This run uses the ASAP7 PDK with modified .lib files. The gates' delay, capacitance and power values were changed, so the results differ from those of the original ASAP7. The other PDK files (.lef, .gds, wire RC) are unchanged.

[src/rtl/johnson_pkg.sv]
// Shared Johnson-counter helpers: phase<->code mapping, legality check, direction codes.
// Functions work on a fixed maximum width; callers pass their ring width and truncate.
package johnson_pkg;

    localparam int unsigned JMAX = 64;

    localparam logic DIR_FWD = 1'b0;
    localparam logic DIR_REV = 1'b1;

    typedef enum logic [2:0] {
        ACT_HOLD,
        ACT_LOAD,
        ACT_BAD_LOAD,
        ACT_FIX,
        ACT_STEP
    } act_e;

    // Phases 1..n fill ones from the top; phases n+1..2n-1 drain them from the top.
    function automatic logic [JMAX-1:0] johnson_encode(int unsigned n, int unsigned ph);
        logic [JMAX-1:0] code;
        code = '0;
        for (int unsigned i = 0; i < JMAX; i++) begin
            if (i < n) begin
                if (ph <= n) code[i] = (i >= n - ph);
                else         code[i] = (i < 2 * n - ph);
            end
        end
        return code;
    endfunction

    function automatic logic johnson_legal(logic [JMAX-1:0] q, int unsigned n);
        int unsigned edges;
        edges = 0;
        for (int unsigned i = 0; i < JMAX - 1; i++) begin
            if ((i + 1 < n) && (q[i] != q[i+1])) edges++;
        end
        return (edges <= 1);
    endfunction

endpackage

[src/rtl/johnson_counter_param_if.sv]
// Control and status bundle of the Johnson counter; master drives control, slave is the counter.
interface johnson_counter_param_if #(
    parameter int unsigned N  = 4,
    parameter int unsigned PW = $clog2(2 * N)
);
    logic            en;
    logic            dir;
    logic            load;
    logic [PW-1:0]   load_phase;
    logic [N-1:0]    q;
    logic [PW-1:0]   phase;
    logic [2*N-1:0]  phase_oh;
    logic            wrap;
    logic            err;

    modport master (
        output en, dir, load, load_phase,
        input  q, phase, phase_oh, wrap, err
    );

    modport slave (
        input  en, dir, load, load_phase,
        output q, phase, phase_oh, wrap, err
    );
endinterface

[src/rtl/johnson_phase_decode.sv]
// Combinational binary phase index to one-hot decoder, shared by the sequence generators.
module johnson_phase_decode
    import johnson_pkg::*;
#(
    parameter int unsigned STATES = 8,
    parameter int unsigned PW     = $clog2(STATES)
) (
    input  logic [PW-1:0]     phase_i,
    output logic [STATES-1:0] onehot_o
);

    always_comb begin
        onehot_o = '0;
        for (int unsigned i = 0; i < STATES; i++) begin
            if (phase_i == PW'(i)) onehot_o[i] = 1'b1;
        end
    end

endmodule

[src/rtl/johnson_counter_param.sv]
// Parametrised Johnson counter with enable, direction, phase load, self-correction,
// registered binary phase, one-hot phase, wrap and error pulses.
module johnson_counter_param
    import johnson_pkg::*;
#(
    parameter int unsigned N  = 4,
    parameter int unsigned PW = $clog2(2 * N)
) (
    input logic                     clk,
    input logic                     reset,
    johnson_counter_param_if.slave  bus
);

    localparam int unsigned STATES = 2 * N;

    if (N < 2) begin : g_bad_width
        $error("johnson_counter_param: N must be at least 2");
    end

    logic [N-1:0]  q_q, q_d;
    logic [PW-1:0] phase_q, phase_d;
    logic          wrap_q, wrap_d;
    logic          err_q, err_d;

    act_e          act;
    logic          load_in_range;
    logic          q_legal;
    logic [PW-1:0] phase_fwd, phase_rev;

    assign load_in_range = (32'(bus.load_phase) < STATES);
    assign q_legal       = johnson_legal(JMAX'(q_q), N);

    assign phase_fwd = (phase_q == PW'(STATES - 1)) ? '0 : phase_q + PW'(1);
    assign phase_rev = (phase_q == '0) ? PW'(STATES - 1) : phase_q - PW'(1);

    always_comb begin
        if (bus.load)       act = load_in_range ? ACT_LOAD : ACT_BAD_LOAD;
        else if (!q_legal)  act = ACT_FIX;
        else if (bus.en)    act = ACT_STEP;
        else                act = ACT_HOLD;
    end

    always_comb begin
        q_d     = q_q;
        phase_d = phase_q;
        wrap_d  = 1'b0;
        err_d   = 1'b0;
        case (act)
            ACT_LOAD: begin
                q_d     = N'(johnson_encode(N, 32'(bus.load_phase)));
                phase_d = bus.load_phase;
            end
            ACT_BAD_LOAD: begin
                err_d = 1'b1;
            end
            ACT_FIX: begin
                q_d     = '0;
                phase_d = '0;
                err_d   = 1'b1;
            end
            ACT_STEP: begin
                if (bus.dir == DIR_REV) begin
                    q_d     = {q_q[N-2:0], ~q_q[N-1]};
                    phase_d = phase_rev;
                end else begin
                    q_d     = {~q_q[0], q_q[N-1:1]};
                    phase_d = phase_fwd;
                end
                wrap_d = (phase_d == '0);
            end
            default: ;
        endcase
    end

    always_ff @(posedge clk or negedge reset) begin
        if (!reset) begin
            q_q     <= '0;
            phase_q <= '0;
            wrap_q  <= 1'b0;
            err_q   <= 1'b0;
        end else begin
            q_q     <= q_d;
            phase_q <= phase_d;
            wrap_q  <= wrap_d;
            err_q   <= err_d;
        end
    end

    assign bus.q     = q_q;
    assign bus.phase = phase_q;
    assign bus.wrap  = wrap_q;
    assign bus.err   = err_q;

    johnson_phase_decode #(
        .STATES (STATES),
        .PW     (PW)
    ) u_decode (
        .phase_i  (phase_q),
        .onehot_o (bus.phase_oh)
    );

endmodule

[src/flat_wrapper.sv]
// flat-port wrapper written by rule: the top's interface ports become plain ports
module johnson_counter_param_flat import johnson_pkg::*;
#(
    parameter int unsigned N  = 4,
    parameter int unsigned PW = $clog2(2 * N)
)
  (clk, reset, bus_en, bus_dir, bus_load, bus_load_phase, bus_q, bus_phase, bus_phase_oh, bus_wrap, bus_err);
  johnson_counter_param_if #(.N(N), .PW(PW)) bus_i ();
  input logic clk;
  input logic reset;
  input wire logic [$bits(bus_i.en)-1:0] bus_en;
  input wire logic [$bits(bus_i.dir)-1:0] bus_dir;
  input wire logic [$bits(bus_i.load)-1:0] bus_load;
  input wire logic [$bits(bus_i.load_phase)-1:0] bus_load_phase;
  output wire logic [$bits(bus_i.q)-1:0] bus_q;
  output wire logic [$bits(bus_i.phase)-1:0] bus_phase;
  output wire logic [$bits(bus_i.phase_oh)-1:0] bus_phase_oh;
  output wire logic [$bits(bus_i.wrap)-1:0] bus_wrap;
  output wire logic [$bits(bus_i.err)-1:0] bus_err;
  assign bus_i.en = bus_en;
  assign bus_i.dir = bus_dir;
  assign bus_i.load = bus_load;
  assign bus_i.load_phase = bus_load_phase;
  assign bus_q = bus_i.q;
  assign bus_phase = bus_i.phase;
  assign bus_phase_oh = bus_i.phase_oh;
  assign bus_wrap = bus_i.wrap;
  assign bus_err = bus_i.err;
  johnson_counter_param #(.N(N), .PW(PW)) u_core (.clk(clk), .reset(reset), .bus(bus_i));
endmodule
[config.mk]
export PLATFORM = asap7
export DESIGN_NAME = johnson_counter_param_flat
export DESIGN_NICKNAME = d
export VERILOG_FILES = /design/src/rtl/johnson_pkg.sv /design/src/rtl/johnson_counter_param_if.sv /design/src/rtl/johnson_phase_decode.sv /design/src/rtl/johnson_counter_param.sv /design/src/flat_wrapper.sv
export SDC_FILE = /design/constraint.sdc
export NUM_CORES = 1
export LEC_CHECK = 0
export BC_NLDM_LIB_FILES = /design/modified/asap7sc7p5t_AO_RVT_FF_nldm_211120.lib /design/modified/asap7sc7p5t_INVBUF_RVT_FF_nldm_220122.lib /design/modified/asap7sc7p5t_OA_RVT_FF_nldm_211120.lib /design/modified/asap7sc7p5t_SIMPLE_RVT_FF_nldm_211120.lib /design/modified/asap7sc7p5t_SEQ_RVT_FF_nldm_220123.lib
export BUFFER_PORTS_ARGS = -buffer_cell BUFx2_ASAP7_75t_R
export CAP_MARGIN = 40
export CELL_PAD_IN_SITES_DETAIL_PLACEMENT = 2
export CELL_PAD_IN_SITES_GLOBAL_PLACEMENT = 2
export CORE_AREA = 1 1 6.5 8.8
export CORNER = BC
export CTS_CLUSTER_SIZE = 28
export DETAILED_ROUTE_END_ITERATION = 10
export DIE_AREA = 0 0 7.5 9.8
export PLACE_DENSITY = 0.71
export SLEW_MARGIN = 20
export SYNTH_ARGS = -nofsm -noshare
export SYNTH_HDL_FRONTEND = slang
export SYNTH_SLANG_ARGS = --single-unit
[constraint.sdc]
# times in ps, capacitances in fF
create_clock -name clk -period 190 [get_ports clk]
set_input_delay 38 -clock clk [delete_from_list [all_inputs] [get_ports clk]]
set_output_delay 38 -clock clk [all_outputs]
set_load 10 [all_outputs]
[asap7_excerpts/config.mk]
# Some lines of asap7/config.mk
# The design's config.mk overrides what is set with ?=.
export DONT_USE_CELLS          = *x1p*_ASAP7* *xp*_ASAP7*
export DONT_USE_CELLS          += SDF* ICG*
export IO_PLACER_H             ?= M4
export IO_PLACER_V             ?= M5
export MIN_ROUTING_LAYER       ?= M2
export MIN_CLK_ROUTING_LAYER   ?= M4
export MAX_ROUTING_LAYER       ?= M7
[asap7_excerpts/tech.lef]
# Some lines of asap7/lef/asap7_tech_1x_201209.lef
LAYER M1
  TYPE ROUTING ;
  DIRECTION VERTICAL ;
  PITCH 0.036 ;
  WIDTH 0.018 ;
END M1
LAYER M2
  TYPE ROUTING ;
  DIRECTION HORIZONTAL ;
  WIDTH 0.018 ;
  PITCH 0.045 0.036 ;
END M2
LAYER M3
  TYPE ROUTING ;
  DIRECTION VERTICAL ;
  PITCH 0.036 ;
  WIDTH 0.018 ;
END M3
LAYER M4
  TYPE ROUTING ;
  DIRECTION HORIZONTAL ;
  PITCH 0.048 ;
  WIDTH 0.024 ;
END M4
LAYER M5
  TYPE ROUTING ;
  DIRECTION VERTICAL ;
  PITCH 0.048 ;
  WIDTH 0.024 ;
END M5
LAYER M6
  TYPE ROUTING ;
  DIRECTION HORIZONTAL ;
  PITCH 0.064 ;
  WIDTH 0.032 ;
END M6
LAYER M7
  TYPE ROUTING ;
  DIRECTION VERTICAL ;
  PITCH 0.064 ;
  WIDTH 0.032 ;
  TYPE ROUTING ;
  DIRECTION VERTICAL ;
END M7
# Some lines of asap7/lef/asap7sc7p5t_28_R_1x_220121a.lef
SITE asap7sc7p5t
  CLASS CORE ;
  SIZE 0.054 BY 0.270 ;
END asap7sc7p5t
[asap7_excerpts/setRC.tcl]
# Some lines of asap7/setRC.tcl
# Resistance in kohm and capacitance in fF, per um of wire. Final timing uses extracted values instead.
set_layer_rc -layer M2 -resistance 4.62311E-02 -capacitance 1.84542E-01
set_layer_rc -layer M3 -resistance 3.63251E-02 -capacitance 1.53955E-01
set_layer_rc -layer M4 -resistance 2.03083E-02 -capacitance 1.89434E-01
set_layer_rc -layer M5 -resistance 1.93005E-02 -capacitance 1.71593E-01
set_layer_rc -layer M6 -resistance 1.18619E-02 -capacitance 1.76146E-01
set_layer_rc -layer M7 -resistance 1.25311E-02 -capacitance 1.47030E-01
set_wire_rc -signal -resistance 3.23151E-02 -capacitance 1.73323E-01
set_wire_rc -clock -resistance 5.13971E-02 -capacitance 1.44549E-01
[asap7_excerpts/modified/cells.lib]
/* modified .lib: these are not the original PDK's values */
/* Excerpt of the modified library that the flow read. It holds, for a selection of cell families,
   the type with the most instances after synthesis (run 1). It also covers part of the worst setup
   path after synthesis (run 1). Delay tables are given for some arcs of that path, cut to the rows
   and columns near its slews and loads. Further tables are examples, with their first few index
   points only. All files have the units and conditions of the first. Everything else is left out.
   */
/* /design/modified/asap7sc7p5t_AO_RVT_FF_nldm_211120.lib (modified) */
library (asap7sc7p5t_AO_RVT_FF_nldm_211120) {
  delay_model : table_lookup;
  capacitive_load_unit (1,ff);
  leakage_power_unit : "1pW";
  time_unit : "1ps";
  voltage_unit : "1V";
  nom_voltage : 0.77;
  lu_table_template (delay_template_7x7_x1) {
    variable_1 : input_net_transition;
    variable_2 : total_output_net_capacitance;
  }
  cell (AO21x1_ASAP7_75t_R) {
    area : 0.08748;
    leakage_power () {
      value : 68.0725;
    }
    pin (Y) {
      direction : output;
      function : "(A1 * A2) + (B)";
      max_capacitance : 46.08;
      timing () {
        related_pin : "A1";
        timing_sense : positive_unate;
        timing_type : combinational;
        cell_rise (delay_template_7x7_x1) {
          index_1 ("5, 10, 20");
          index_2 ("0.72, 1.44");
          values ( \
            "20.6732, 24.487", \
            "22.1453, 25.9652", \
            "24.5824, 28.4723" \
          );
        }
      }
    }
    pin (A1) {
      direction : input;
      capacitance : 0.657208;
    }
    pin (A2) {
      direction : input;
      capacitance : 0.672223;
    }
    pin (B) {
      direction : input;
      capacitance : 0.672531;
    }
  }
}
/* /design/modified/asap7sc7p5t_INVBUF_RVT_FF_nldm_220122.lib (modified) */
library (asap7sc7p5t_INVBUF_RVT_FF_nldm_211120) {
  lu_table_template (delay_template_7x7_x1) {
    variable_1 : input_net_transition;
    variable_2 : total_output_net_capacitance;
  }
  cell (BUFx6f_ASAP7_75t_R) {
    area : 0.1458;
    leakage_power () {
      value : 151.339;
    }
    pin (Y) {
      direction : output;
      function : "A";
      max_capacitance : 184.32;
      timing () {
        related_pin : "A";
        timing_sense : positive_unate;
        timing_type : combinational;
        cell_fall (delay_template_7x7_x1) {
          index_1 ("10, 20");
          index_2 ("5.76, 11.52");
          values ( \
            "17.8311, 21.1166", \
            "21.5208, 24.7461" \
          );
        }
      }
    }
    pin (A) {
      direction : input;
      capacitance : 1.23984;
    }
  }
  cell (INVx1_ASAP7_75t_R) {
    area : 0.04374;
    leakage_power () {
      value : 24.7883;
    }
    pin (Y) {
      direction : output;
      function : "!A";
      max_capacitance : 46.08;
      timing () {
        related_pin : "A";
        timing_sense : negative_unate;
        timing_type : combinational;
        cell_rise (delay_template_7x7_x1) {
          index_1 ("10, 20");
          index_2 ("11.52, 23.04");
          values ( \
            "53.2569, 98.7256", \
            "58.4547, 103.817" \
          );
        }
      }
    }
    pin (A) {
      direction : input;
      capacitance : 0.485438;
    }
  }
}
/* /design/modified/asap7sc7p5t_OA_RVT_FF_nldm_211120.lib (modified) */
library (asap7sc7p5t_OA_RVT_FF_nldm_211120) {
  lu_table_template (delay_template_7x7_x1) {
    variable_1 : input_net_transition;
    variable_2 : total_output_net_capacitance;
  }
  cell (OA21x2_ASAP7_75t_R) {
    area : 0.10206;
    leakage_power () {
      value : 86.4269;
    }
    pin (Y) {
      direction : output;
      function : "(A1 * B) + (A2 * B)";
      max_capacitance : 92.16;
      timing () {
        related_pin : "A1";
        timing_sense : positive_unate;
        timing_type : combinational;
        cell_rise (delay_template_7x7_x1) {
          index_1 ("5, 10");
          index_2 ("1.44, 2.88, 5.76");
          values ( \
            "17.9893, 20.9, 25.8856", \
            "19.6702, 22.5816, 27.5634" \
          );
        }
      }
    }
    pin (A1) {
      direction : input;
      capacitance : 0.445217;
    }
    pin (A2) {
      direction : input;
      capacitance : 0.466913;
    }
    pin (B) {
      direction : input;
      capacitance : 0.458151;
    }
  }
}
/* /design/modified/asap7sc7p5t_SIMPLE_RVT_FF_nldm_211120.lib (modified) */
library (asap7sc7p5t_SIMPLE_RVT_FF_nldm_250407) {
  lu_table_template (delay_template_7x7) {
    variable_1 : input_net_transition;
    variable_2 : total_output_net_capacitance;
  }
  power_lut_template (power_template_7x7) {
    variable_1 : input_transition_time;
    variable_2 : total_output_net_capacitance;
  }
  cell (AND3x1_ASAP7_75t_R) {
    area : 0.08748;
    cell_leakage_power : 78.0236;
    leakage_power () {
      value : 78.0236;
    }
    pin (Y) {
      direction : output;
      function : "(A * B * C)";
      max_capacitance : 46.08;
      timing () {
        related_pin : "B";
        timing_sense : positive_unate;
        timing_type : combinational;
        cell_rise (delay_template_7x7) {
          index_1 ("40, 80, 160");
          index_2 ("2.88, 5.76, 11.52");
          values ( \
            "29.2304, 37.3204, 52.4928", \
            "33.2372, 41.3389, 56.6344", \
            "39.0831, 47.2292, 62.4771" \
          );
        }
      }
      internal_power () {
        related_pin : "C";
        rise_power (power_template_7x7) {
          index_1 ("5, 10");
          index_2 ("0.72, 1.44, 2.88");
          values ( \
            "0.416444, 0.427753, 0.4414", \
            "0.404164, 0.415351, 0.429041" \
          );
        }
      }
    }
    pin (A) {
      direction : input;
      capacitance : 0.58799;
    }
    pin (B) {
      direction : input;
      capacitance : 0.551202;
    }
    pin (C) {
      direction : input;
      capacitance : 0.580875;
    }
  }
  cell (NAND2x1_ASAP7_75t_R) {
    area : 0.08748;
    cell_leakage_power : 41.623;
    leakage_power () {
      value : 41.623;
    }
    pin (Y) {
      direction : output;
      function : "(!A) + (!B)";
      max_capacitance : 46.08;
      timing () {
        related_pin : "A";
        timing_sense : negative_unate;
        timing_type : combinational;
        cell_rise (delay_template_7x7) {
          index_1 ("5, 10, 20");
          index_2 ("0.72, 1.44");
          values ( \
            "8.76308, 11.0256", \
            "10.6152, 12.8913", \
            "13.8926, 16.6007" \
          );
        }
      }
      internal_power () {
        related_pin : "B";
        rise_power (power_template_7x7) {
          index_1 ("5, 10");
          index_2 ("0.72, 1.44");
          values ( \
            "0.220143, 0.240688", \
            "0.200784, 0.218608" \
          );
        }
      }
    }
    pin (A) {
      direction : input;
      capacitance : 0.873974;
    }
    pin (B) {
      direction : input;
      capacitance : 0.875246;
    }
  }
  cell (NOR2x1_ASAP7_75t_R) {
    area : 0.08748;
    cell_leakage_power : 55.5062;
    leakage_power () {
      value : 55.5062;
    }
    pin (Y) {
      direction : output;
      function : "(!A * !B)";
      max_capacitance : 46.08;
      timing () {
        related_pin : "A";
        timing_sense : negative_unate;
        timing_type : combinational;
        cell_rise (delay_template_7x7) {
          index_1 ("5, 10");
          index_2 ("0.72, 1.44, 2.88");
          values ( \
            "10.5026, 13.4267, 19.1458", \
            "12.3891, 15.4065, 21.1542" \
          );
        }
      }
    }
    pin (A) {
      direction : input;
      capacitance : 0.958707;
    }
    pin (B) {
      direction : input;
      capacitance : 0.971687;
    }
  }
  cell (OR3x1_ASAP7_75t_R) {
    area : 0.08748;
    cell_leakage_power : 62.6138;
    leakage_power () {
      value : 62.6138;
    }
    pin (Y) {
      direction : output;
      function : "(A) + (B) + (C)";
      max_capacitance : 46.08;
      timing () {
        related_pin : "A";
        timing_sense : positive_unate;
        timing_type : combinational;
        cell_rise (delay_template_7x7) {
          index_1 ("5, 10, 20");
          index_2 ("0.72, 1.44");
          values ( \
            "13.6802, 16.5306", \
            "15.6073, 18.4613", \
            "18.2396, 21.1347" \
          );
        }
      }
    }
    pin (A) {
      direction : input;
      capacitance : 0.699454;
    }
    pin (B) {
      direction : input;
      capacitance : 0.65611;
    }
    pin (C) {
      direction : input;
      capacitance : 0.691507;
    }
  }
  cell (TIEHIx1_ASAP7_75t_R) {
    area : 0.04374;
    cell_leakage_power : 0.769713;
    leakage_power () {
      value : 0.769713;
    }
    pin (H) {
      direction : output;
      function : "1";
    }
  }
  cell (XNOR2x1_ASAP7_75t_R) {
    area : 0.17496;
    cell_leakage_power : 132.719;
    leakage_power () {
      value : 132.719;
    }
    pin (Y) {
      direction : output;
      function : "(A * B) + (!A * !B)";
      max_capacitance : 46.08;
      timing () {
        related_pin : "A";
        timing_sense : non_unate;
        timing_type : combinational;
        cell_rise (delay_template_7x7) {
          index_1 ("5, 10, 20");
          index_2 ("0.72, 1.44, 2.88");
          values ( \
            "9.78569, 12.4004, 17.4251", \
            "11.8556, 14.4211, 19.4416", \
            "15.124, 18.3044, 23.6691" \
          );
        }
      }
    }
    pin (A) {
      direction : input;
      capacitance : 1.46266;
    }
    pin (B) {
      direction : input;
      capacitance : 1.47834;
    }
  }
}
/* /design/modified/asap7sc7p5t_SEQ_RVT_FF_nldm_220123.lib (modified) */
library (asap7sc7p5t_SEQ_RVT_FF_nldm_220123) {
  lu_table_template (delay_template_7x7) {
    variable_1 : input_net_transition;
    variable_2 : total_output_net_capacitance;
  }
  power_lut_template (passive_power_template_7x1) {
    variable_1 : input_transition_time;
  }
  cell (DFFASRHQNx1_ASAP7_75t_R) {
    area : 0.37908;
    leakage_power () {
      value : 230.712;
    }
    pin (QN) {
      direction : output;
      function : "IQN";
      max_capacitance : 46.08;
      timing () {
        related_pin : "CLK";
        timing_sense : non_unate;
        timing_type : rising_edge;
        cell_fall (delay_template_7x7) {
          index_1 ("5, 10");
          index_2 ("0.72, 1.44");
          values ( \
            "36.5224, 40.4407", \
            "38.0546, 41.9779" \
          );
        }
      }
    }
    pin (CLK) {
      direction : input;
      capacitance : 0.488057;
      internal_power () {
        when : "(!D * !RESETN * !SETN * !QN)";
        rise_power (passive_power_template_7x1) {
          index_1 ("5, 10, 20");
          values ( \
            "0.284325, 0.280211, 0.276226" \
          );
        }
      }
    }
    pin (D) {
      direction : input;
      capacitance : 0.604726;
    }
    pin (RESETN) {
      direction : input;
      capacitance : 0.778822;
    }
    pin (SETN) {
      direction : input;
      capacitance : 1.12953;
    }
    ff (IQN,IQNN) {
      clear : "!SETN";
      clocked_on : "CLK";
      next_state : "!D";
      preset : "!RESETN";
    }
  }
}
The following results are with the modified .lib, not the original.
======== After elaboration in Yosys (flattened, before gate mapping) ========
Index checks and enable logic that the tools add are counted.
storage, ports and cells
  register bits after elaboration ......... 9
  input bits .............................. 8
  output and inout bits ................... 17
  logic and storage cells ................. 67
cells by class
  add/sub/neg operators ................... 6
  magnitude comparators ................... 10
  equal/unequal tests ..................... 14
  multiplexer cells ....................... 27
  bitwise gates (word level) .............. 2
  reductions and logical operators ........ 4
operators by type and width
  kind                                                              count
  adder 32 x 1 -> 32 bit (second input constant)                    2
  >= comparator 1 x 32 -> 1 bit (first input constant)              2
  >= comparator 2 x 32 -> 1 bit (first input constant)              2
  < comparator 1 x 32 -> 1 bit (first input constant)               2
  < comparator 2 x 32 -> 1 bit (first input constant)               2
  two-way mux 32 bit                                                2
  less-or-equal comparator 32 x 1 -> 1 bit (second input constant)  1
  two-way mux 3 bit                                                 7
  equality test 3 bit (second input constant)                       5
  two-way mux 1 bit                                                 15
  equality test 3 x 2 -> 1 bit (second input constant)              4
  case mux 4 bit (3 select lines)                                   1
  case mux 3 bit (3 select lines)                                   1
  equality test 3 x 1 -> 1 bit (second input constant)              2
  logical NOT 3 bit                                                 2
  subtractor 4 x 3 -> 5 bit (first input constant)                  1
  two-way mux 4 bit                                                 1
  subtractor 3 x 3 -> 4 bit (first input constant)                  1
  adder 3 x 1 -> 3 bit (second input constant)                      1
  less-or-equal comparator 3 bit (second input constant)            1
  != test 1 bit                                                     3
  nonzero test 3 bit                                                1
  subtractor 3 x 1 -> 3 bit (second input constant)                 1
  inverter 1 bit                                                    2
  OR reduction 2 bit                                                1

======== Logic depth before layout (Yosys ltp) ========
Gate-level depths: netlist (run 1).
  word-level depth ........................ 13
  mapped depth ............................ 6
  mapped depth without buffers ............ 4

======== Modules after synthesis ========
A second synthesis (run 1) with hierarchy kept.
unflattened totals
  cell total of the unflattened synthesis .. 87
  area, all modules ....................... 10.979 µm²
by module, submodules not included
  module                 instances  cells each  area an instance (µm²)  sequential area each (µm²)
  johnson_counter_param  1          75          10.089                  3.412
  johnson_phase_decode   1          12          0.889                   0.000

======== Least setup slack after synthesis (run 1) ========
Ideal clock, no wire load.
  path type ............................... reg2out
  from .................................... reg u_core.phase_q[0], in the netlist u_core.bus.phase[0]
  to ...................................... out bus_phase_oh[1]
  arrival ................................. 171.4 ps
  data required time ...................... 152.0 ps
  path slack .............................. -19.4 ps
  cell stages (with the launch flop) ...... 4
  path buffers ............................ 1
  cell sequence ........................... DFFASRHQNx1 > BUFx6f > INVx1 > AND3x1
on the way
  longest elaborated chain between the ends .. 2
RTL lines
  item                          line                         source
  from (decl)                   johnson_counter_param.sv:21  logic [PW-1:0] phase_q, phase_d;
  from (signal assigned)        johnson_counter_param.sv:83  phase_q <= phase_d;
  equality test 3 x 1 -> 1 bit  johnson_phase_decode.sv:15   if (phase_i == PW'(i)) onehot_o[i] = 1'b1;
  two-way mux 1 bit             johnson_phase_decode.sv:15
  to (decl)                     flat_wrapper.sv:17           output wire logic [$bits(bus_i.phase_oh)-1:0] bus_phase_oh;
Every way passes these cells.

======== Worst setup path in the final report (run 1) ========
  from .................................... reg u_core.phase_q[0], in the netlist u_core.bus.phase[0]
  to ...................................... out bus_phase_oh[7]
on the way
  longest elaborated chain between the ends .. 2
RTL lines
  item                 line
  equality test 3 bit  johnson_phase_decode.sv:15
  two-way mux 1 bit    johnson_phase_decode.sv:15
Every way passes these cells.

======== The excerpt's cells in the synthesized netlist (run 1) ========
cells by type
  library cell      count  area (µm²)
  AND3x1            10     0.875
  DFFASRHQNx1       9      3.412
  INVx1             9      0.394
  NAND2x1           7      0.612
  OR3x1             6      0.525
  AO21x1            5      0.437
  NOR2x1            5      0.437
  OA21x2            4      0.408
  XNOR2x1           3      0.525
  BUFx6f            3      0.437
  TIEHIx1           1      0.044
  other types (15)  29     3.485
  all cells         91     11.591

======== Slew, load and delay along the worst setup path after synthesis (run 1) ========
Ideal clock, no wire load.
start of the path
  path type ............................... reg2out
  clock arrival at the launching flip-flop .. 0.0 ps
arc by arc
  library cell  pins       edges         slew at the input (ps)  fanout  load capacitance (fF)  arc delay (ps)
  DFFASRHQNx1   CLK to QN  rise to fall  0.0                     1       1.24                   37.8
  BUFx6f        A to Y     fall to fall  17.7                    10      7.45                   21.6
  INVx1         A to Y     fall to rise  11.9                    5       12.24                  57.1
  AND3x1        B to Y     rise to rise  111.8                   1       10.00                  54.9
at the end point
  arrival ................................. 171.4 ps
  data required time ...................... 152.0 ps
  path slack .............................. -19.4 ps

The following results are with the modified .lib, not the original.
==> impl_results.md, run 1 <==
* Least-Margin Pin Slew at 41.5 ps
* Failing checks: negative setup slack
* Routed Antenna Nets at 0
* Final Hold Vio Count at 0
* Critical Path AT at 164 ps
* H-tree depth at 1
* Largest cells by area after synthesis: DFFASRHQNx1 29%, AND3x1 7.5%, AND2x2 6.0%, AO31x2 6.0%, NAND2x1 5.3%
* Row count at 28
* Fill cells at 272
* CTS clk-pin slew, worst paths at 16 ps
* Max Cap Violations at 0
* Clock Tree Root: BUFx2
* Number of synthesis warnings at 1
* Mean Syn Cell Area at 0.127 µm²
* Die area at 73.5 µm²
* Sequential area share after synthesis at 29.4%
* Slew headroom at 87.0%
* LEAKAGE at 8.12 nW
* Nets@finish at 146
* Synth unique cells at 26
* RD Place Congestion at 0.483
* Crit path kind: reg2out
* Setup TNS at -77.0 ps
* Skew final at 2.12 ps
* Yosys top cell area share at 29.4%
* Port buffer count at 24
* CTS tree: built
* Initial core utilization at 28.1%
* Most frequent cells in the layout: 16 x BUFx3, 14 x BUFx2, 10 x AND3x1, 10 x BUFx6f
* Run status: complete, but fails checks
* CTS Sinks at 9
* Post-placement cell area at 15.6 µm²
* Worst IR Drop VDD at 5.77 mV
* First-pass GRT wire length at 489 µm
* Remaining DRCs at 0
* Startpoint Class: flip-flop
* N_diodes at 0
* Period utilisation layout at 107%
* Drt via density at 5.06
* Commonest non-fill, non-tap cell in the layout: BUFx3
* Layout area overhead at 48.9%
* Synth Instances at 91
* Detailed Route WL at 307 µm
* #FFs+latches synth at 9
* Max Root-Sink Buffers at 2
* Drt wl/cell at 1.59 µm
* Worst hold path type: in2async
* Max FO, Critical Path at 4
* Cell Area, Synth at 11.6 µm²
* Die width at 7.50 µm
* Largest net degree at the start of global routing at 11
* Multi-input gate area at 6.79 µm²
* Fmax at 4.94 GHz
* Final Power at 349 µW
* Final instance area at 17.3 µm²
* Std-Cell Core Area at 41.2 µm²
* Post-route setup slack at -12.5 ps
* Critical Path End Type: output pin
* Share of cells above drive strength 1 at 52.6%
* Top Ports at 25
* Storage cell area at 3.41 µm²
* GR Util All Layers at 5.26%
* Num CTS Buffers at 3
* Worst-skew pair later-pin latency at 35 ps
* Via Count at 977
* Drt pass-1 iters at 2
* Final Max Tran Viols at 0
* Grt total ovfl at 0
* Post-synth top area cell: DFFASRHQNx1
* Final setup violation count at 8
* Vias in the first global route at 1019
* Post-DP HPWL at 239 µm
* Minimum clock period at 202 ps
* Initial detailed-routing violation count at 17
* Worst Path Required at 152 ps
* Power per standard cell area at 20200 nW/µm²
* DIE HEIGHT at 9.80 µm
* RSZ-0062 raised after global routing: true
==> power breakdown <==
| group | internal [mW] | leakage (nW) | total [mW] | switching, mW |
|---|---|---|---|---|
| clock network | 0.0148 | 0.0881 | 0.0406 | 0.0258 |
| logic | 0.0944 | 6.81 | 0.240 | 0.146 |
| registers | 0.0586 | 1.22 | 0.0686 | 0.00997 |
==> area by class of cell <==
cell class	instances	area share, %
clock buffer	3	1.27
clock inverter	1	0.253
inverter	13	4.39
multi-input combinational	62	39.4
sequential	9	19.8
tap	56	9.46
tie	9	2.28
timing repair buffer	40	23.2
==> what timing repair did <==
item	CTS	global route
setup buffers	5	2
endpoints found under the setup margin	12	15
hold buffers	0	0
resized for setup	25	6
endpoints found under the hold margin	0	0
pin swaps	3	1
==> cells by family (layout without fill, tap and decap cells) <==
logic type | count (synthesis) | after routing | synth area share, %
buffers and inverters | 19 | 57 | 11.6
flip-flops | 9 | 9 | 29.4
XOR/XNOR | 6 | 6 | 8.68
AND/OR/NAND/NOR | 38 | 38 | 29.4
other | 1 | 9 | 0.377
AO/OA/AOI/OAI | 18 | 18 | 20.5
==> layer usage <==
layer,GRT usage [%],wire [µm],up-vias
M1,-,-,378
M2,9.22,103,546
M3,12.0,176,34
M4,2.05,14,19
M5,2.00,13,0
M6,0,0,0
M7,0,0,-
==> registers in the layout, indices dropped and copies added (netlist names) <==
signal	flops
u_core.bus.q	4
u_core.bus.err	1
u_core.bus.phase	3
u_core.bus.wrap	1
==> path summary, 6_finish.rpt <==
kind | cells after the start | slack (ps) | start | end
min in group clk | 2 | 20 | bus_en | u_core.bus.wrap
worst max register to register | 6 | -2 | u_core.bus.phase[0] | u_core.bus.phase[2]
worst min-delay path | 1 | 4 | reset | u_core.bus.wrap
max in group asynchronous | 1 | 176 | reset | u_core.bus.q[3]
worst min register to register | 3 | 76 | u_core.bus.phase[0] | u_core.bus.wrap
worst max-delay path | 4 | -12 | u_core.bus.phase[0] | bus_phase_oh[7]
==> metrics by stage <==
stage / cells / hold slack (ps) / worst slack (ps) / utilization (%)
after floorplan: 99 / 21.1 / -8.59 / -
after global placement: 182 / 44.5 / 5.39 / 37.8
after detailed placement: 182 / 44.5 / 3.85 / 37.8
after CTS: 191 / 4.31 / -10.5 / 41.0
after global routing: 193 / 3.65 / -18.4 / 41.9
final: 193 / 4.09 / -12.5 / 41.9
==> cells in the mapped netlist <==
cell / instances
BUFx6f: 3
AO21x1: 5
NAND2x1: 7
AND3x1: 10
XNOR2x2: 2
INVx2: 1
OA31x2: 1
BUFx2: 3
XNOR2x1: 3
DFFASRHQNx1: 9
AO22x2: 1
AO31x2: 3
INVx4: 1
OR3x1: 6
INVx1: 9
AND4x1: 1
OA211x2: 1
OA21x2: 4
INVx3: 2
OAI21x1: 1
AO32x1: 2
AND2x2: 8
XOR2x2: 1
NAND3x1: 1
TIEHIx1: 1
NOR2x1: 5
==> critical path, cell delays in order, from the launching register on <==
cell and delay, ps:
DFFASRHQNx1 45, BUFx3 23, OR3x1 29, INVx2 11, BUFx6f 20
Power figures use the tool's default switching activity.
==> inputs of run 2 (changes only) <==
--- a/config.mk
+++ b/config.mk
@@ -16,6 +16,7 @@
 export DETAILED_ROUTE_END_ITERATION = 10
 export DIE_AREA = 0 0 7.5 9.8
 export PLACE_DENSITY = 0.71
+export SETUP_SLACK_MARGIN = 15.0
 export SLEW_MARGIN = 20
 export SYNTH_ARGS = -nofsm -noshare
 export SYNTH_HDL_FRONTEND = slang
The following results are with the modified .lib, not the original.
==> run 2 against run 1 <==
Compared with the run above: the run still ends with negative setup slack unresolved; clock-buffer cell count unchanged; sequential share of layout area down 2.0 points; clock skew shrank 0.60 ps; cell area increased by 11%; critical path type unchanged; critical endpoint unchanged; largest cell class unchanged.
==> impl_results.md, run 2 (synthesized netlist as in run 1, its figures left out) <==
* Run status: complete, but fails checks
* Failing checks: negative setup slack
* Max FFs per register at 4 (unchanged)
* Die area at 73.5 µm² (unchanged)
* Routed Antenna Nets at 0 (unchanged)
* Most frequent CP cell: BUFx6f
* Crit path kind: reg2out
* Largest net degree at the start of global routing at 11 (unchanged)
* Fill cells at 285 (+4.8%)
* Max Cap Violations at 0 (unchanged)
* Critical-path top delay cell: DFFASRHQNx1
* Most frequent cells in the layout: 18 x BUFx3, 16 x BUFx6f, 13 x BUFx2
* Clock Tree Root: BUFx2
* Max Root-Sink Buffers at 2 (unchanged)
* Via Count at 1048 (+7.3%)
* Row count at 28 (unchanged)
* Minimum clock period at 206 ps (+3.47 ps)
* Share of cells above drive strength 1 at 61.6% (+9.1 points)
* Final Max Tran Viols at 0 (unchanged)
* Critical path cell sequence: BUFx6f > OR3x1 > INVx2 > BUFx6f
* Critical Path End Type: output pin
* First-pass GRT wire length at 507 µm (+3.7%)
* CTS tree: built
* Port buffer count at 24 (unchanged)
* Max FO, Critical Path at 4 (unchanged)
* Detailed Route WL at 368 µm (+20%)
* Drt pass-1 iters at 2 (unchanged)
* Post-CTS Hold Fix Bufs at 0 (unchanged)
* CTS Sinks at 9 (unchanged)
* Slew headroom at 87.2% (+0.15 points)
* Std-Cell Core Area at 41.2 µm² (unchanged)
* DIE HEIGHT at 9.80 µm (unchanged)
* R2R setup slack at -5 ps (-4 ps)
* Pre-CTS setup slack at 6.85 ps (+2.99 ps)
* R2r endpoint: u_core.bus.phase[2]
* Vias in the first global route at 1034 (+1.5%)
* Power per standard cell area at 20200 nW/µm² (about the same)
* Worst IR Drop VDD at 5.24 mV (-9.3%)
* Startpoint Class: flip-flop
* GR Util All Layers at 5.45% (+0.19 points)
* Post-route setup slack at -15.9 ps (-3.47 ps)
* Num CTS Buffers at 3 (unchanged)
* Commonest non-fill, non-tap cell in the layout: BUFx3
* Remaining DRCs at 0 (unchanged)
* RSZ-0062 raised after global routing: true
* Storage cell area at 3.41 µm² (unchanged)
* Layout area overhead at 66.0%
* Fmax at 4.86 GHz (-1.7%)
* CP max stage delay at 50 ps (+4 ps)
* Worst Path Required at 152 ps (about the same)
* Die width at 7.50 µm (unchanged)
* Core Util, Final at 46.7% (+4.8 points)
* Top Ports at 25 (unchanged)
* Nets@finish at 155 (+6.2%)
* LEAKAGE at 9.48 nW (+17%)
* R2R cell count at 5 (-1)
* Post-DP HPWL at 237 µm (-0.59%)
* Final setup violation count at 9 (+1)
* Period utilisation layout at 108% (+1.8 points)
* Grt total ovfl at 0 (unchanged)
* Drt wl/cell at 1.82 µm (+15%)
* Multi-input gate area at 7.14 µm² (+5.2%)
* Initial detailed-routing violation count at 6 (-11)
* Critical Path AT at 168 ps (+3 ps)
* Skew final at 1.52 ps (-0.600 ps)
* Initial core utilization at 28.1% (unchanged)
* Worst hold path type: in2async
* N_diodes at 0 (unchanged)
* Drt via density at 5.19 (+2.5%)
* Worst Setup SP: u_core.bus.phase[1]
* Least-Margin Pin Slew at 41.0 ps (-0.486 ps)
* H-tree depth at 1 (unchanged)
* CTS clk-pin slew, worst paths at 16 ps (about the same)
* RD Place Congestion at 0.484 (+0.27%)
* R2r startpoint: u_core.bus.phase[1]
* Worst-skew pair later-pin latency at 35 ps (about the same)
* Final Hold Vio Count at 0 (unchanged)
-- run 2: stage by stage --
step	TNS, ps	area [µm²]	cells	hold WS (ps)	total power, mW
2_1_floorplan	-8.59	12.1	99	21.1	0.251
3_3_place_gp	0	15.7	182	44.6	0.285
3_5_place_dp	0	15.7	182	44.4	0.288
4_1_cts	-66.9	18.1	198	4.76	0.369
5_1_grt	-143	19.2	202	3.68	0.403
6_report	-92.1	19.2	202	5.08	0.390
-- run 2: worst max-delay path: cells and delay by family, from the launching register on --
kind	cells	cell delay, ps
flops	1	50
buf+inv	3	53
simple gates	1	29
-- run 2: worst max-delay path by stage --
stage | cells past startpoint | endpoint
after floorplan | 5 | u_core.bus.phase[1]
after global placement | 5 | u_core.bus.phase[2]
after detailed placement | 5 | u_core.bus.phase[2]
after CTS | 4 | bus_phase_oh[7]
after global routing | 4 | bus_phase_oh[7]
final | 4 | bus_phase_oh[7]
-- run 2: metal layers --
layer	routed length (µm)	GRT usage (%)	vias to the layer above	part of all wire, %
M1	-	-	396	-
M2	111	10.1	584	30
M3	214	12.1	52	58
M4	25	1.72	16	6.8
M5	16	2.34	0	4.3
M6	0	0	0	0
M7	0	0	-	0
-- run 2: layout make-up --
type | instances | area share (%)
Clock buffer | 3 | 1.14
Clock inverter | 1 | 0.227
Inverter | 13 | 4.62
Multi-Input combinational cell | 62 | 37.1
Sequential cell | 9 | 17.7
Tap cell | 56 | 8.48
Tie cell | 9 | 2.05
Timing Repair Buffer | 49 | 28.6
-- run 2: report_power, final --
part	switching (mW)	internal (mW)
sequential	0.0115	0.0586
clock	0.0262	0.0148
combinational	0.160	0.119
total	0.197	0.192
-- run 2: what timing repair did --
item | 4_1_cts | 5_1_grt
setup endpoints to repair | 18 | 20
gates cloned | 1 | 0
setup buffers | 11 | 5
pin swaps | 12 | 8
resized for setup | 48 | 15
==> inputs of run 3 (changes only) <==
--- a/config.mk
+++ b/config.mk
@@ -5,17 +5,18 @@
 export SDC_FILE = /design/constraint.sdc
 export NUM_CORES = 1
 export LEC_CHECK = 0
+export ABC_AREA = 1
 export BC_NLDM_LIB_FILES = /design/modified/asap7sc7p5t_AO_RVT_FF_nldm_211120.lib /design/modified/asap7sc7p5t_INVBUF_RVT_FF_nldm_220122.lib /design/modified/asap7sc7p5t_OA_RVT_FF_nldm_211120.lib /design/modified/asap7sc7p5t_SIMPLE_RVT_FF_nldm_211120.lib /design/modified/asap7sc7p5t_SEQ_RVT_FF_nldm_220123.lib
 export BUFFER_PORTS_ARGS = -buffer_cell BUFx2_ASAP7_75t_R
 export CAP_MARGIN = 40
 export CELL_PAD_IN_SITES_DETAIL_PLACEMENT = 2
 export CELL_PAD_IN_SITES_GLOBAL_PLACEMENT = 2
-export CORE_AREA = 1 1 6.5 8.8
+export CORE_AREA = 1 1 6.9 9.3
 export CORNER = BC
 export CTS_CLUSTER_SIZE = 28
 export DETAILED_ROUTE_END_ITERATION = 10
-export DIE_AREA = 0 0 7.5 9.8
-export PLACE_DENSITY = 0.71
+export DIE_AREA = 0 0 7.9 10.3
+export PLACE_DENSITY = 0.72
 export SETUP_SLACK_MARGIN = 15.0
 export SLEW_MARGIN = 20
 export SYNTH_ARGS = -nofsm -noshare
The following results are with the modified .lib, not the original.
==> run 3 against run 2 <==
Compared with the run above: the run still ends with negative setup slack unresolved; core utilization shrank 3.2 points; power increased by 150%; cell count is 13% higher; cell area is 6.8% higher; routed wire length decreased by 10%; non-clock buffer count decreased by 1; synthesized cell count up 26%; setup slack improved by 15 ps; clock skew about the same; worst hold slack lost 0.55 ps; combinational power grew to 2.9 times the previous value; global-route usage up 0.079 points; critical endpoint is now bus_phase_oh[4].
==> impl_results.md, run 3 <==
* Worst hold path type: in2async
* First-pass GRT wire length at 557 µm (+9.9%)
* Final Max Tran Viols at 0 (unchanged)
* Setup TNS at -4.59 ps (+87.5 ps)
* Core Util, Final at 43.5% (-3.2 points)
* Largest delay share family, worst path: flip-flops
* Critical-path top delay cell: DFFASRHQNx1
* Share of cells above drive strength 1 at 52.1% (-9.6 points)
* LEAKAGE at 9.42 nW (-0.69%)
* Fill cells at 327 (+15%)
* Fmax at 5.22 GHz (+7.6%)
* Worst-skew pair later-pin latency at 34 ps (about the same)
* RD Place Congestion at 0.485 (about the same)
* Critical Path End Type: output pin
* #FFs+latches synth at 9 (unchanged)
* Post-synth top area cell: DFFASRHQNx1
* Cell Area, Synth at 13.7 µm² (+18%)
* Largest family of logic cells by synthesized area: simple AND/OR/NAND/NOR gates
* N_diodes at 0 (unchanged)
* Mean Syn Cell Area at 0.119 µm² (-6.6%)
* Commonest non-fill, non-tap cell in the layout: BUFx3
* Worst Path Required at 152 ps (about the same)
* Main flop type after synthesis: DFFASRHQNx1
* Skew final at 1.51 ps (-0.0110 ps)
* Slew headroom at 82.2% (-5.0 points)
* Period utilisation layout at 101% (-7.7 points)
* Run status: complete, but fails checks
* Max Cap Violations at 0 (unchanged)
* Max FO, Critical Path at 5 (+1)
* Critical path buffers and inverters at 2 (-1)
* Sequential area share after synthesis at 24.9% (-4.5 points)
* Routed Antenna Nets at 0 (unchanged)
* Die area at 81.4 µm² (+11%)
* Max FFs per register at 4 (unchanged)
* Power per standard cell area at 47400 nW/µm² (+130%)
* Die width at 7.90 µm (+5.3%)
* Top Ports at 25 (unchanged)
* Detailed Route WL at 331 µm (-10%)
* Least-Margin Pin Slew at 57.1 ps (+16.1 ps)
* Worst IR Drop VDD at 13.1 mV (+150%)
* Ys async rst share at 100% (unchanged)
* DIE HEIGHT at 10.3 µm (+5.1%)
* Drt via density at 4.82 (-7.2%)
* Drt wl/cell at 1.45 µm (-21%)
* Critical path cell sequence: BUFx3 > AND3x2 > BUFx6f
* Synth unique cells at 19 (-27%)
* Num CTS Buffers at 3 (unchanged)
* Clock Tree Root: BUFx2
* GR Util All Layers at 5.53% (+0.079 points)
* XOR/XNOR share of the synthesized area at 1.17% (-7.5 points)
* RSZ-0062 raised after global routing: true
* CTS tree: built
* Cell Count, Final, Fillers Out at 229 (+13%)
* Largest cells by area after synthesis: DFFASRHQNx1 25%, OAI21x1 16%, NAND3x1 9.4%, AND3x1 8.3%, NAND2x1 6.4%
* Largest net degree at the start of global routing at 10 (-1)
* Final Power at 974 µW (+150%)
* H-tree depth at 1 (unchanged)
* Failing checks: negative setup slack
* Drt pass-1 iters at 2 (unchanged)
* CTS Sinks at 9 (unchanged)
* Final instance area at 20.6 µm² (+6.8%)
* Layout area overhead at 50.3%
* Minimum clock period at 191 ps (-14.5 ps)
* Dpl cells at 210 (+15%)
* Yosys top cell area share at 24.9% (-4.5 points)
* Critical Path AT at 153 ps (-15 ps)
* Initial detailed-routing violation count at 14 (+8)
* Port buffer count at 24 (unchanged)
* Synth cell count leaders: 19 x OAI21x1, 13 x AND3x1, 11 x INVx1
* Simple-gate area share of the yosys netlist at 38.4% (+8.9 points)
* Grt total ovfl at 0 (unchanged)
* Max Root-Sink Buffers at 2 (unchanged)
* Adder-Cell Fraction of Synth Area at 0% (unchanged)
* Post-DP HPWL at 271 µm (+14%)
* Worst hold slack at 4.52 ps (-0.554 ps)
* Row count at 30 (+7.1%)
* Remaining DRCs at 0 (unchanged)
* Post-placement cell area at 17.8 µm² (+14%)
* Crit path kind: reg2out
* Post-route setup slack at -1.41 ps (+14.5 ps)
* Synth Instances at 115 (+26%)
* Via Count at 1103 (+5.2%)
* Initial core utilization at 29.0% (+0.84 points)
* Vias in the first global route at 1222 (+18%)
* Number of synthesis warnings at 1 (unchanged)
* Nets@finish at 178 (+15%)
* CTS clk-pin slew, worst paths at 16 ps (about the same)
* Compound-cell area share of the yosys netlist at 20.6% (+0.073 points)
* Pre-CTS setup slack at -4.80 ps (-11.6 ps)
* Final setup violation count at 4 (-5)
* Final Hold Vio Count at 0 (unchanged)
* Std-Cell Core Area at 47.2 µm² (+15%)
* Startpoint Class: flip-flop
* Most frequent cells in the layout: 23 x BUFx3, 19 x OAI21x1, 15 x BUFx6f
* CP max stage delay at 51 ps (+2 ps)
* Most frequent cell after synthesis: OAI21x1
run 3: cell count changes in the layout (fill, tap and decap cells not counted), moves of 6 or more:
| cell | change |
|---|---|
| INVx3 | +6 |
| NAND3x1 | +7 |
| NOR2x1 | +6 |
| OAI21x1 | +18 |
| OR3x1 | -6 |
run 3: worst paths after layout:
check                                      end  cells past startpoint           startpoint  slack [ps]
setup reg to reg               u_core.bus.q[3]                      7      u_core.bus.q[2]           2
max in group asynchronous  u_core.bus.phase[1]                      1                reset         175
min in group clk                u_core.bus.err                      3             bus_load          32
hold / removal                  u_core.bus.err                      1                reset           5
setup / recovery               bus_phase_oh[4]                      3  u_core.bus.phase[0]          -1
hold reg to reg                 u_core.bus.err                      2      u_core.bus.q[0]          61
run 3: area by class of cell:
class	instances	area [µm²]	area share (%)
Clock inverter	1	0.0437	0.213
Tap cell	60	1.75	8.51
Timing Repair Buffer	48	4.97	24.2
Tie cell	9	0.394	1.91
Clock buffer	3	0.219	1.06
Inverter	23	1.44	7.02
Sequential cell	9	3.41	16.6
Multi-Input combinational cell	76	8.33	40.5
run 3: what timing repair did:
| action | 4_1_cts | 5_1_grt |
|---|---|---|
| setup endpoints to repair | 23 | 23 |
| hold buffers | 0 | 0 |
| setup buffers | 13 | 2 |
| gates resized for setup | 41 | 7 |
| pin swaps | 15 | 9 |
| hold endpoints to repair | 0 | 0 |
run 3: cells by family after synthesis:
logic type	count (synthesis)
buffers and inverters	29
and+or+nand+nor	50
xor gates and xnor gates	1
AOI/OAI and AO/OA	25
DFF	9
other	1
run 3: per-layer routing:
metal  GRT usage, %  routed length, µm  vias up
M1                -                  -      459
M2             10.4                112      590
M3             12.4                193       30
M4             1.17                  9       24
M5             2.52                 16        0
M6                0                  0        0
M7                0                  0        -
run 3: report_power, final:
group	total [mW]	switching [mW]	internal [mW]
Combinational	0.800	0.494	0.306
Sequential	0.133	0.0371	0.0958
Clock	0.0407	0.0259	0.0148
Total	0.974	0.557	0.416
